--- src/rtl/pending_priority_encoder_pkg.sv ---
// Shared definitions for the pending-request priority encoder:
// selection modes, FSM state encoding and index-width helper.
package pending_priority_encoder_pkg;

    localparam int MODE_FIXED = 0;
    localparam int MODE_RR    = 1;

    typedef enum logic {
        ST_IDLE = 1'b0,
        ST_HOLD = 1'b1
    } state_e;

    function automatic int idx_width(input int n);
        return (n > 1) ? $clog2(n) : 1;
    endfunction

endpackage

--- src/rtl/pending_priority_encoder_checker.sv ---
// Handshake and range properties of the encoder's grant output.
module pending_priority_encoder_checker #(
    parameter int N = 8,
    parameter int W = 3
) (
    input logic         clk,
    input logic         resetn,
    input logic         out_valid,
    input logic [W-1:0] out_idx,
    input logic         out_ack
);

    a_idx_range : assert property (@(posedge clk) disable iff (!resetn)
        out_valid |-> (int'(out_idx) < N));

    a_gap_after_ack : assert property (@(posedge clk) disable iff (!resetn)
        (out_valid && out_ack) |=> !out_valid);

    a_hold_stable : assert property (@(posedge clk) disable iff (!resetn)
        (out_valid && !out_ack) |=> (out_valid && $stable(out_idx)));

endmodule

--- src/rtl/pending_priority_encoder_prio_select.sv ---
// Combinational winner selection over the eligible vector, either
// highest-index-wins or round-robin descending from rr_ptr.
module pending_priority_encoder_prio_select
    import pending_priority_encoder_pkg::*;
#(
    parameter int N  = 8,
    parameter int RR = MODE_FIXED,
    parameter int W  = idx_width(N)
) (
    input  logic [N-1:0] elig,
    input  logic [W-1:0] rr_ptr,
    output logic [W-1:0] sel_idx,
    output logic         sel_any
);

    logic [W-1:0] hi_idx_s;
    logic         hi_any_s;
    logic [W-1:0] lo_idx_s;
    logic         lo_any_s;
    logic         lo_hit_s;

    // Round-robin = highest eligible index below rr_ptr, else highest overall;
    // this walks rr_ptr-1 down to 0 and wraps to N-1 without modulo arithmetic.
    always_comb begin
        hi_idx_s = '0;
        hi_any_s = 1'b0;
        lo_idx_s = '0;
        lo_any_s = 1'b0;
        lo_hit_s = 1'b0;
        for (int i = 0; i < N; i++) begin
            lo_hit_s = elig[i] && (RR == MODE_RR) && (i < int'(rr_ptr));
            hi_idx_s = elig[i] ? W'(i) : hi_idx_s;
            hi_any_s = hi_any_s | elig[i];
            lo_idx_s = lo_hit_s ? W'(i) : lo_idx_s;
            lo_any_s = lo_any_s | lo_hit_s;
        end
        sel_idx = lo_any_s ? lo_idx_s : hi_idx_s;
        sel_any = hi_any_s;
    end

endmodule

--- src/rtl/pending_priority_encoder.sv ---
// Sticky, maskable request register feeding a one-at-a-time valid/ack
// grant port with fixed-priority or round-robin selection.
module pending_priority_encoder
    import pending_priority_encoder_pkg::*;
#(
    parameter  int N  = 8,
    parameter  int RR = MODE_FIXED,
    localparam int W  = idx_width(N)
) (
    input  logic         clk,
    input  logic         resetn,
    input  logic [N-1:0] req,
    input  logic         mask_we,
    input  logic [N-1:0] mask_in,
    input  logic         out_ack,
    output logic         out_valid,
    output logic [W-1:0] out_idx,
    output logic         any_pending
);

    logic [N-1:0] pending_q,     pending_d;
    logic [N-1:0] mask_q,        mask_d;
    logic         out_valid_q,   out_valid_d;
    logic [W-1:0] out_idx_q,     out_idx_d;
    logic         any_pending_q, any_pending_d;
    logic [W-1:0] rr_ptr_q,      rr_ptr_d;
    state_e       state_q,       state_d;

    logic         ack_s;
    logic [N-1:0] clr_s;
    logic [N-1:0] elig_s;
    logic [W-1:0] sel_idx_s;
    logic         sel_any_s;

    // Pending/mask next state; a same-cycle request wins over the ack clear.
    always_comb begin
        ack_s = out_valid_q & out_ack;
        clr_s = '0;
        for (int i = 0; i < N; i++) begin
            clr_s[i] = ack_s & (out_idx_q == W'(i));
        end
        pending_d     = (pending_q & ~clr_s) | req;
        elig_s        = (pending_q | req) & ~mask_q;
        mask_d        = mask_we ? mask_in : mask_q;
        any_pending_d = |pending_d;
    end

    pending_priority_encoder_prio_select #(
        .N  (N),
        .RR (RR),
        .W  (W)
    ) u_sel (
        .elig    (elig_s),
        .rr_ptr  (rr_ptr_q),
        .sel_idx (sel_idx_s),
        .sel_any (sel_any_s)
    );

    // Grant FSM: capture a winner in IDLE, hold it unchanged until acknowledged.
    always_comb begin
        state_d     = state_q;
        out_valid_d = out_valid_q;
        out_idx_d   = out_idx_q;
        rr_ptr_d    = rr_ptr_q;
        case (state_q)
            ST_IDLE: begin
                if (sel_any_s) begin
                    out_idx_d   = sel_idx_s;
                    out_valid_d = 1'b1;
                    state_d     = ST_HOLD;
                end else begin
                    out_valid_d = 1'b0;
                end
            end
            ST_HOLD: begin
                if (out_ack) begin
                    out_valid_d = 1'b0;
                    state_d     = ST_IDLE;
                    rr_ptr_d    = (RR == MODE_RR) ? out_idx_q : rr_ptr_q;
                end else begin
                    out_valid_d = 1'b1;
                end
            end
            default: begin
                out_valid_d = 1'b0;
                state_d     = ST_IDLE;
            end
        endcase
    end

    // State registers with asynchronous clear.
    always_ff @(posedge clk or negedge resetn) begin
        if (!resetn) begin
            pending_q     <= '0;
            mask_q        <= '0;
            out_valid_q   <= 1'b0;
            out_idx_q     <= '0;
            any_pending_q <= 1'b0;
            rr_ptr_q      <= '0;
            state_q       <= ST_IDLE;
        end else begin
            pending_q     <= pending_d;
            mask_q        <= mask_d;
            out_valid_q   <= out_valid_d;
            out_idx_q     <= out_idx_d;
            any_pending_q <= any_pending_d;
            rr_ptr_q      <= rr_ptr_d;
            state_q       <= state_d;
        end
    end

    assign out_valid   = out_valid_q;
    assign out_idx     = out_idx_q;
    assign any_pending = any_pending_q;

    pending_priority_encoder_checker #(
        .N (N),
        .W (W)
    ) u_chk (
        .clk       (clk),
        .resetn    (resetn),
        .out_valid (out_valid_q),
        .out_idx   (out_idx_q),
        .out_ack   (out_ack)
    );

endmodule

--- config.mk ---
export PLATFORM = ihp-sg13g2
export DESIGN_NAME = pending_priority_encoder
export DESIGN_NICKNAME = d
export VERILOG_FILES = /design/src/rtl/pending_priority_encoder_pkg.sv /design/src/rtl/pending_priority_encoder_checker.sv /design/src/rtl/pending_priority_encoder_prio_select.sv /design/src/rtl/pending_priority_encoder.sv
export SDC_FILE = /design/constraint.sdc
export NUM_CORES = 1
export LEC_CHECK = 0
export BUFFER_PORTS_ARGS = -buffer_cell sg13g2_buf_2
export CAP_MARGIN = 20
export CORE_AREA = 20 20 83 86
export DETAILED_ROUTE_END_ITERATION = 6
export DIE_AREA = 0 0 103 106
export MAX_ROUTING_LAYER = Metal4
export PLACE_DENSITY_LB_ADDON = 0.1
export SETUP_SLACK_MARGIN = 0.02
export SLEW_MARGIN = 20
export SYNTH_ARGS = -nofsm -noshare
export SYNTH_HDL_FRONTEND = slang
export SYNTH_SLANG_ARGS = --single-unit
export TNS_END_PERCENT = 5
--- constraint.sdc ---
create_clock -name clk -period 1.2 [get_ports clk]
set_input_delay 0.18 -clock clk [delete_from_list [all_inputs] [get_ports clk]]
set_output_delay 0.18 -clock clk [all_outputs]
set_load 0.02 [all_outputs]
==> run metrics, run 1 <==
vias in the first global route=between 800 and 900; initial DRC count=40; Seq cells post-synth=21; DPL Wire Length=approximately 2.7 mm; worst reg2reg path endpoint=any_pending$_DFF_PN0_; Final nets=around 160; # Taps=0; GPL Wtd Cong=around 0.6; Final TNS setup=0 ps; CP Capture Type=register; Worst Clk Skew=a little under 8 ps; Hold Fails Final Rpt=0; Row Count=16; synth unique cells=16; largest fanout on the critical path=7; buffer count from post-CTS setup fixing=0; Routed WL per cell=~25 µm; RSZ-0062 raised after global routing=false; Mapped Area=~1800 µm²; cts repair resizes=0; most common cell after layout, fill and taps aside=buf_2; CTS max path bufs=2; Area Overhead vs Synth=17.98%; worst hold slack=around 130 ps; setup violators final=0; Tcrit/Tclk final=~88%; Max Cap Viol=0; Via-to-Cell Ratio=5.847; post-synthesis mux area share=under 10%; share of cells above drive strength 1=29.20%; Die H=approximately 110 µm; CTS tree=built; TritonCTS Buffers=5; Internal=between 0.001 and 0.0015 W; worst min path class=in2reg; Clk pin slew, worst setup/hold paths=70 ps; DRC viols=0; die area=10920 µm²; clock sink count=21; largest net degree at the start of global routing=9; worst skew pair latency=about 200 ps; Worst Hold End=mask_q[3]$_DFFE_PN0P_; Peak Freq=~0.95 GHz; root buffer cell=buf_2; Die X=between 100 and 150 µm; placed insts=128; core area=between 3000 and 4000 µm²; drt total wl=about 3.4 mm; Worst Hold Launch=mask_in[3]; Synthesized Nets=between 100 and 150; io pins=25; ANT nets after route=0; diodes inserted=0; Worst R2R Path Depth=5; via count=around 800; GRT Total Usage=approximately 6.7%; Simple-Gate Fraction of Synth Area=between 20% and 30%; post-route insts no fill=~140; fin crit period=1051 ps; H-tree Lvls=2; status=finished clean; required time worst endpoint=around 1300 ps; sw frac=around 25%; largest family of logic cells by synthesized area=simple AND/OR/NAND/NOR gates; Comb power frac=between 20 and 25%; max-slew violations=0; most frequent cells in the layout=buf_2 (29), o21ai_1 (26), dfrbpq_1 (21); PwrDens=roughly 810 nW/µm²; critical path arrival=1140 ps; r2r setup slk=roughly 150 ps; Min-Delay Path Depth=3; Worst Tran Pin Value=between 200 and 250 ps; antenna violations before repair=0; VDD IR max=slightly above 4 mV; Leak Pwr=113.9 nW; compound-gate portion of the synthesized area=between 10% and 20%; syn_area_per_cell=~18 µm²; reg-to-reg startpoint=state_q$_DFF_PN0_; max-fanout violation count=0; CTS Hold Bufs=0; clock share of power=between 10 and 15%; Startpoint Class=register; gr ovfl total=0; Seq/Total Area, Yosys=a little under three fifths; Pre-Repair DR Iteration Count=4; Mapped Cells=100; Seq pwr share=64.8%; Setup CP Type=reg2reg; XOR/XNOR Fraction of Synth Area=0%; # port buffers=24; switching pwr=about 0.00043 W; Synth Warn #=1; Initial Utilization=between 40% and 50%; relative slew slack=roughly nine tenths; first-pass GRT wire length=about 5.4 mm
==> final cells by class <==
type	instances	area, µm²
sequential	21	1029
fill	213	1655
timing repair buffer	30	268.5
clock inverter	3	16.33
multi-input combinational	70	716.7
clock buffer	5	45.36
inverter	8	43.55
==> through the flow <==
step	area, µm²	worst slack (ps)	total power [W]	util, %
final	2119	148.6	0.001720	56.15
after global routing	2119	60.12	0.001804	56.15
after detailed placement	2043	129.5	0.001476	54.13
after floorplan	1796	227.5	0.001337	-
after CTS	2105	107.2	0.001723	55.77
after global placement	2043	143.2	0.001471	54.13
==> power by group through the flow <==
stage	Combinational (W)	Clock [W]	Sequential (W)
4_1_cts	0.000347	0.000260	0.00112
6_report	0.000351	0.000255	0.00111
2_1_floorplan	0.000189	0	0.00115
3_3_place_gp	0.000342	0	0.00113
3_5_place_dp	0.000344	0	0.00113
5_1_grt	0.000388	0.000288	0.00113
==> sequential cells by signal, summed over array words and instances, names as in the netlist <==
signal       flops
out_idx          3
any_pending      1
state_q          1
pending_q        8
mask_q           8
==> worst max path at each step <==
stage                            from               endpoint  cells past startpoint
floorplan           state_q$_DFF_PN0_  any_pending$_DFF_PN0_                      5
global placement    state_q$_DFF_PN0_  any_pending$_DFF_PN0_                      5
detailed placement  state_q$_DFF_PN0_  any_pending$_DFF_PN0_                      5
CTS                 state_q$_DFF_PN0_  any_pending$_DFF_PN0_                      5
global route        state_q$_DFF_PN0_  any_pending$_DFF_PN0_                      5
finish              state_q$_DFF_PN0_  any_pending$_DFF_PN0_                      5
==> critical path: stages (launching register included) <==
cell and delay (ps):
dfrbpq_1 270, nand3_1 220, o21ai_1 160, nand2b_2 80
nor4_2 140, nand2_1 70
==> logic make-up (layout without fill, tap and decap cells) <==
kind of cell	after synthesis	in the layout
simple gates	39	39
compound gates	29	29
mux	2	2
flops	21	21
buf+inv	9	46
==> Yosys cell counts <==
master	count	area [µm²]
a21oi_2	1	14.52
nand3b_1	1	12.70
nand3_1	1	9.072
and4_1	2	29.03
nor2_1	4	29.03
nor4_2	2	43.55
o21ai_1	26	235.9
dfrbpq_1	21	1029
nand2_1	13	94.35
buf_1	1	7.258
or2_1	4	36.29
nand2b_2	7	101.6
inv_1	8	43.55
a221oi_1	2	29.03
nand2b_1	5	45.36
mux2_1	2	36.29
==> routing by layer <==
metal   part of all wire (%)  wire (µm)  global-route usage (%)
Metal4                   1.8         61                       0
Metal2                    56       1897                   12.78
Metal5                     0          0                       -
Metal3                    43       1456                   7.044
Power figures use the tool's default switching activity.
==> run 2, diff against run 1 <==
--- a/config.mk
+++ b/config.mk
@@ -12,9 +12,10 @@
 export DIE_AREA = 0 0 103 106
 export MAX_ROUTING_LAYER = Metal4
 export PLACE_DENSITY_LB_ADDON = 0.1
+export REMOVE_ABC_BUFFERS = 1
 export SETUP_SLACK_MARGIN = 0.02
+export SKIP_CTS_REPAIR_TIMING = 1
 export SLEW_MARGIN = 20
 export SYNTH_ARGS = -nofsm -noshare
 export SYNTH_HDL_FRONTEND = slang
 export SYNTH_SLANG_ARGS = --single-unit
-export TNS_END_PERCENT = 5
==> run 2 against run 1 <==
  * Final area down 1.0%
  * Global-route usage is 0.14 points lower
  * Total power down 1.8%
  * Critical path depth unchanged
  * Count of clock-buffer cells in the layout stayed put
  * Clock skew decreased by 3.0 ps
  * Combinational power down 4%
  * Largest power group unchanged
  * Sequential power barely moved
  * Maximum frequency increased by 0.11%
==> run metrics, run 2 (synthesis results as in run 1) <==
most frequent cells in the layout=buf_2 (29), o21ai_1 (26), dfrbpq_1 (21) (unchanged); critical path arrival=1140 ps (about the same); max-slew violations=0 (unchanged); max-fanout violation count=0 (unchanged); crit-path cells=nand3b_1 -> o21ai_1 -> nand2b_2 -> nor4_2 -> nand2_1 (was nand3_1 -> o21ai_1 -> nand2b_2 -> nor4_2 -> nand2_1); required time worst endpoint=1290 ps (about the same); setup violators final=0 (unchanged); Crit path depth=5 (unchanged); reg-to-reg startpoint=state_q$_DFF_PN0_ (unchanged); placed insts=127 (was 128); CTS tree=built (unchanged); Worst Hold Launch=mask_in[3] (unchanged); core area=3774 µm² (unchanged); clock sink count=21 (unchanged); GPL Wtd Cong=0.5895 (was 0.6080); ANT nets after route=0 (unchanged); Via-to-Cell Ratio=5.793 (was 5.847); Worst Tran Pin Value=232.2 ps (was 228.2 ps); Seq pwr share=65.9% (was 64.8%); crit path launch=state_q$_DFF_PN0_ (unchanged); Clk pin slew, worst setup/hold paths=60 ps (was 70 ps); highest-delay cell along the critical path=dfrbpq_1 (unchanged); diodes inserted=0 (unchanged); relative slew slack=90.74% (was 90.90%); critical path's top delay family=simple AND/OR/NAND/NOR gates (unchanged); Initial Utilization=47.60% (unchanged); routed length on Metal2=1.773 mm (was 1.897 mm); CP peak stage delay=260 ps (was 270 ps); worst min path class=in2reg (unchanged); Internal=0.001290 W (was 0.001294 W); sw frac=23.57% (was 24.72%); CP Capture Type=register (unchanged); largest fanout on the critical path=7 (unchanged); status=finished clean (unchanged); RSZ-0062 raised after global routing=false (unchanged); Critical path destination=any_pending$_DFF_PN0_ (unchanged); H-tree Lvls=2 (unchanged); Final TNS setup=0 ps (unchanged); # Taps=0 (unchanged); share of cells above drive strength 1=28.89% (was 29.20%); # port buffers=24 (unchanged); Max Cap Viol=0 (unchanged); Leak Pwr=113.1 nW (was 113.9 nW); worst skew pair latency=190 ps (was 200 ps); die area=10920 µm² (unchanged); TritonCTS Buffers=5 (unchanged); Setup CP Type=reg2reg (unchanged); Area Overhead vs Synth=16.77% (was 17.98%); DPL Wire Length=2.725 mm (was 2.715 mm); PwrDens=804.8 nW/µm² (was 811.5 nW/µm²); root buffer cell=buf_2 (unchanged); via count=782 (was 801); fin crit period=1050 ps (was 1051 ps); Tcrit/Tclk final=87.52% (was 87.61%); CTS max path bufs=2 (unchanged); worst reg2reg path endpoint=any_pending$_DFF_PN0_ (unchanged); Metal4 Wirelength=36 µm (was 61 µm); Worst Clk Skew=4.809 ps (was 7.835 ps); clock share of power=14.1% (was 14.8%); DRC viols=0 (unchanged); post-route insts no fill=135 (was 137); GRT Total Usage=6.524% (was 6.659%); first-pass GRT wire length=5.220 mm (was 5.392 mm); switching pwr=0.0003978 W (was 0.0004252 W); io pins=25 (unchanged); Startpoint Class=register (unchanged); Die H=106 µm (unchanged); Pre-Repair DR Iteration Count=4 (unchanged); initial DRC count=56 (was 40); gr ovfl total=0 (unchanged); Peak Freq=0.9522 GHz (was 0.9511 GHz); Die X=103 µm (unchanged); antenna violations before repair=0 (unchanged); routed wl Metal3=1.477 mm (was 1.456 mm); largest net degree at the start of global routing=9 (unchanged); r2r setup slk=150 ps (about the same); VDD IR max=4.717 mV (was 4.095 mV); Row Count=16 (unchanged); vias in the first global route=852 (was 859); Final nets=154 (was 156); drt total wl=3.287 mm (was 3.415 mm); most common cell after layout, fill and taps aside=buf_2 (unchanged); Buffers & Inverters on Critical Path=0 (unchanged); Comb power frac=20.0% (was 20.4%); Worst R2R Path Depth=5 (unchanged); Routed WL per cell=24.35 µm (was 24.93 µm); Hold Fails Final Rpt=0 (unchanged)
==> run 2: cell types whose count changed in the layout (fill, tap and decap cells not counted), sizes merged <==
cell / previous run / this run
buf: 35 / 33
==> run 2: power by group through the flow <==
stage / logic (W) / registers, W / clock network (W)
6_report: 0.000337 / 0.00111 / 0.000238
5_1_grt: 0.000375 / 0.00112 / 0.000275
4_1_cts: 0.000343 / 0.00111 / 0.000252
3_5_place_dp: 0.000342 / 0.00113 / 0
3_3_place_gp: 0.000341 / 0.00113 / 0
2_1_floorplan: 0.000186 / 0.00115 / 0
==> run 2: through the flow <==
step	cell area (µm²)	setup WS (ps)	total power [W]	hold WS (ps)	utilization, %
2_1_floorplan	1789	227.5	0.001334	253.8	-
3_3_place_gp	2036	149.4	0.001471	298.1	53.94
3_5_place_dp	2036	155.8	0.001471	303.0	53.94
4_1_cts	2097	138.4	0.001709	130.1	55.58
5_1_grt	2097	57.04	0.001774	123.2	55.58
6_report	2097	149.8	0.001688	143.2	55.58
==> run 2: tightest hold or removal path: cells and delay by family <==
| kind | cells | cell delay, ps |
|---|---|---|
| compound gates | 1 | 40 |
| buf+inv | 1 | 60 |
| simple gates | 1 | 40 |
==> run 2: metal layers <==
layer / global-route usage [%] / up-vias / part of all wire, %
Metal5: - / - / 0
Metal4: 0 / 0 / 1.1
Metal3: 7.801 / 5 / 45
Metal2: 11.26 / 351 / 54
Metal1: - / 426 / -
==> run 2: worst min-delay path by stage <==
| stage | end | cells after the start |
|---|---|---|
| 3_5_place_dp | mask_q[7]$_DFFE_PN0P_ | 2 |
| 5_1_grt | mask_q[5]$_DFFE_PN0P_ | 3 |
| 4_1_cts | mask_q[3]$_DFFE_PN0P_ | 3 |
| 3_3_place_gp | mask_q[6]$_DFFE_PN0P_ | 2 |
| 6_report | mask_q[3]$_DFFE_PN0P_ | 3 |
| 2_1_floorplan | mask_q[0]$_DFFE_PN0P_ | 1 |
==> run 2: final cells by class <==
class | count | area, µm²
sequential | 21 | 1029
inverter | 8 | 43.55
multi-input combinational | 70 | 716.7
fill | 222 | 1677
clock buffer | 5 | 45.36
clock inverter | 3 | 16.33
timing repair buffer | 28 | 246.8
==> run 3, diff against run 2 <==
--- a/config.mk
+++ b/config.mk
@@ -11,7 +11,7 @@
 export DETAILED_ROUTE_END_ITERATION = 6
 export DIE_AREA = 0 0 103 106
 export MAX_ROUTING_LAYER = Metal4
-export PLACE_DENSITY_LB_ADDON = 0.1
+export PLACE_DENSITY = 0.75
 export REMOVE_ABC_BUFFERS = 1
 export SETUP_SLACK_MARGIN = 0.02
 export SKIP_CTS_REPAIR_TIMING = 1
==> run 3 against run 2 <==
  * Count of clock-buffer cells in the layout did not move
  * Combinational power rose by 8.6%
  * Clock power rose by 3%
  * Routed wire length rose by 2.9%
  * Largest cell class unchanged
  * Highest routed layer unchanged
==> run metrics, run 3 (synthesis results as in run 1) <==
routed length on Metal2=1.868 mm (was 1.773 mm); Metal4 Wirelength=54 µm (was 36 µm); Die X=103 µm (unchanged); final setup margin=162.1 ps (was 149.8 ps); clock sink count=21 (unchanged); post-route insts no fill=137 (was 135); Hold Fails Final Rpt=0 (unchanged); max-fanout violation count=0 (unchanged); required time worst endpoint=1300 ps (was 1290 ps); most common cell after layout, fill and taps aside=buf_2 (unchanged); via count=788 (was 782); CP peak stage delay=280 ps (was 260 ps); Max Cap Viol=0 (unchanged); placed insts=127 (unchanged); setup violators final=0 (unchanged); worst hold slack=130.5 ps (was 143.2 ps); CTS tree=built (unchanged); crit-path cells=nand3_1 -> buf_4 -> o21ai_1 -> nand2b_2 -> nor4_2 -> nand2_1 (was nand3b_1 -> o21ai_1 -> nand2b_2 -> nor4_2 -> nand2_1); Setup WS pre-CTS=128.0 ps (was 155.8 ps); antenna violations before repair=0 (unchanged); # Taps=0 (unchanged); diodes inserted=0 (unchanged); root buffer cell=buf_2 (unchanged); ANT nets after route=0 (unchanged); Via-to-Cell Ratio=5.752 (was 5.793); multi-input combinational cell area=716.7 µm² (unchanged); Row Count=16 (unchanged); routed wl Metal3=1.460 mm (was 1.477 mm); Final TNS setup=0 ps (unchanged); vias in the first global route=837 (was 852); top layer in use=Metal4 (unchanged); DRC viols=0 (unchanged); CTS max path bufs=2 (unchanged); initial DRC count=34 (was 56); PwrDens=812.9 nW/µm² (was 804.8 nW/µm²); status=finished clean (unchanged); CP Capture Type=register (unchanged); drt total wl=3.383 mm (was 3.287 mm); largest fanout on the critical path=7 (unchanged); Setup CP Type=reg2reg (unchanged); VDD IR max=4.028 mV (was 4.717 mV); die area=10920 µm² (unchanged); Worst Clk Skew=2.729 ps (was 4.809 ps); critical path arrival=1130 ps (was 1140 ps); relative slew slack=90.83% (was 90.74%); GPL Wtd Cong=0.6092 (was 0.5895); io pins=25 (unchanged); most frequent cells in the layout=buf_2 (29), o21ai_1 (26), dfrbpq_1 (21) (unchanged); core area=3774 µm² (unchanged); RSZ-0062 raised after global routing=false (unchanged); worst skew pair latency=210 ps (was 190 ps); FF/Latch Area=1029 µm² (unchanged); GRT Total Usage=6.565% (was 6.524%); share of cells above drive strength 1=29.93% (was 28.89%); Initial Utilization=47.60% (unchanged); Tcrit/Tclk final=86.49% (was 87.52%); Buffers & Inverters on Critical Path=1 (was 0); H-tree Lvls=2 (unchanged); Routed WL per cell=24.69 µm (was 24.35 µm); Worst Tran Pin Value=229.9 ps (was 232.2 ps); max-slew violations=0 (unchanged); Area Overhead vs Synth=18.38% (was 16.77%); largest net degree at the start of global routing=9 (unchanged); fin crit period=1038 ps (was 1050 ps); DPL Wire Length=2.652 mm (was 2.725 mm); Final nets=156 (was 154); first-pass GRT wire length=5.306 mm (was 5.220 mm); Startpoint Class=register (unchanged); Clk pin slew, worst setup/hold paths=60 ps (about the same); gr ovfl total=0 (unchanged); TritonCTS Buffers=5 (unchanged); critical path's top delay family=simple AND/OR/NAND/NOR gates (unchanged); Pre-Repair DR Iteration Count=4 (unchanged); highest-delay cell along the critical path=dfrbpq_1 (unchanged); Leak Pwr=111.4 nW (was 113.1 nW); Layout fillers=223 (was 222); worst min path class=in2reg (unchanged); Die H=106 µm (unchanged); # port buffers=24 (unchanged); Peak Freq=0.9634 GHz (was 0.9522 GHz)
[run 3: metal layers]
metal,vias up,global-route usage [%]
Metal1,431,-
Metal2,347,12.41
Metal3,10,7.077
Metal4,0,0
Metal5,-,-
[run 3: report_power, final]
group / total, W / internal, W / switching [W]
combinational: 0.000366 / 0.000170 / 0.000196
clock: 0.000245 / 0.0000906 / 0.000155
sequential: 0.00112 / 0.00105 / 0.0000716
total: 0.00173 / 0.00131 / 0.000423
[run 3: path summary, 6_finish.rpt]
check,startpoint,to,slack [ps],cells after the start
min in group asynchronous,resetn,pending_q[7]$_DFF_PN0_,210,1
hold reg to reg,mask_q[0]$_DFFE_PN0P_,mask_q[0]$_DFFE_PN0P_,320,2
max in group asynchronous,resetn,mask_q[0]$_DFFE_PN0P_,700,2
setup reg to reg,state_q$_DFF_PN0_,any_pending$_DFF_PN0_,160,6
setup / recovery,state_q$_DFF_PN0_,any_pending$_DFF_PN0_,160,6
hold / removal,mask_in[6],mask_q[6]$_DFFE_PN0P_,130,3
[run 3: per-stage QoR]
step | instance area [µm²] | total power [W] | util (%)
3_3_place_gp | 2036 | 0.001470 | 53.94
2_1_floorplan | 1789 | 0.001334 | -
6_report | 2126 | 0.001729 | 56.35
5_1_grt | 2126 | 0.001810 | 56.35
4_1_cts | 2097 | 0.001713 | 55.58
3_5_place_dp | 2036 | 0.001474 | 53.94
[run 3: cell type report]
type / count / share of cell area [%]
clock buffer: 5 / 2.133
clock inverter: 3 / 0.7679
inverter: 8 / 2.048
multi-input combinational: 70 / 33.70
sequential: 21 / 48.38
timing repair buffer: 30 / 12.97
[run 3: tightest hold or removal path, delay by kind of cell]
family,cells,cell delay (ps)
AOI/OAI and AO/OA,1,40
and+or+nand+nor,1,30
buffers and inverters,1,60
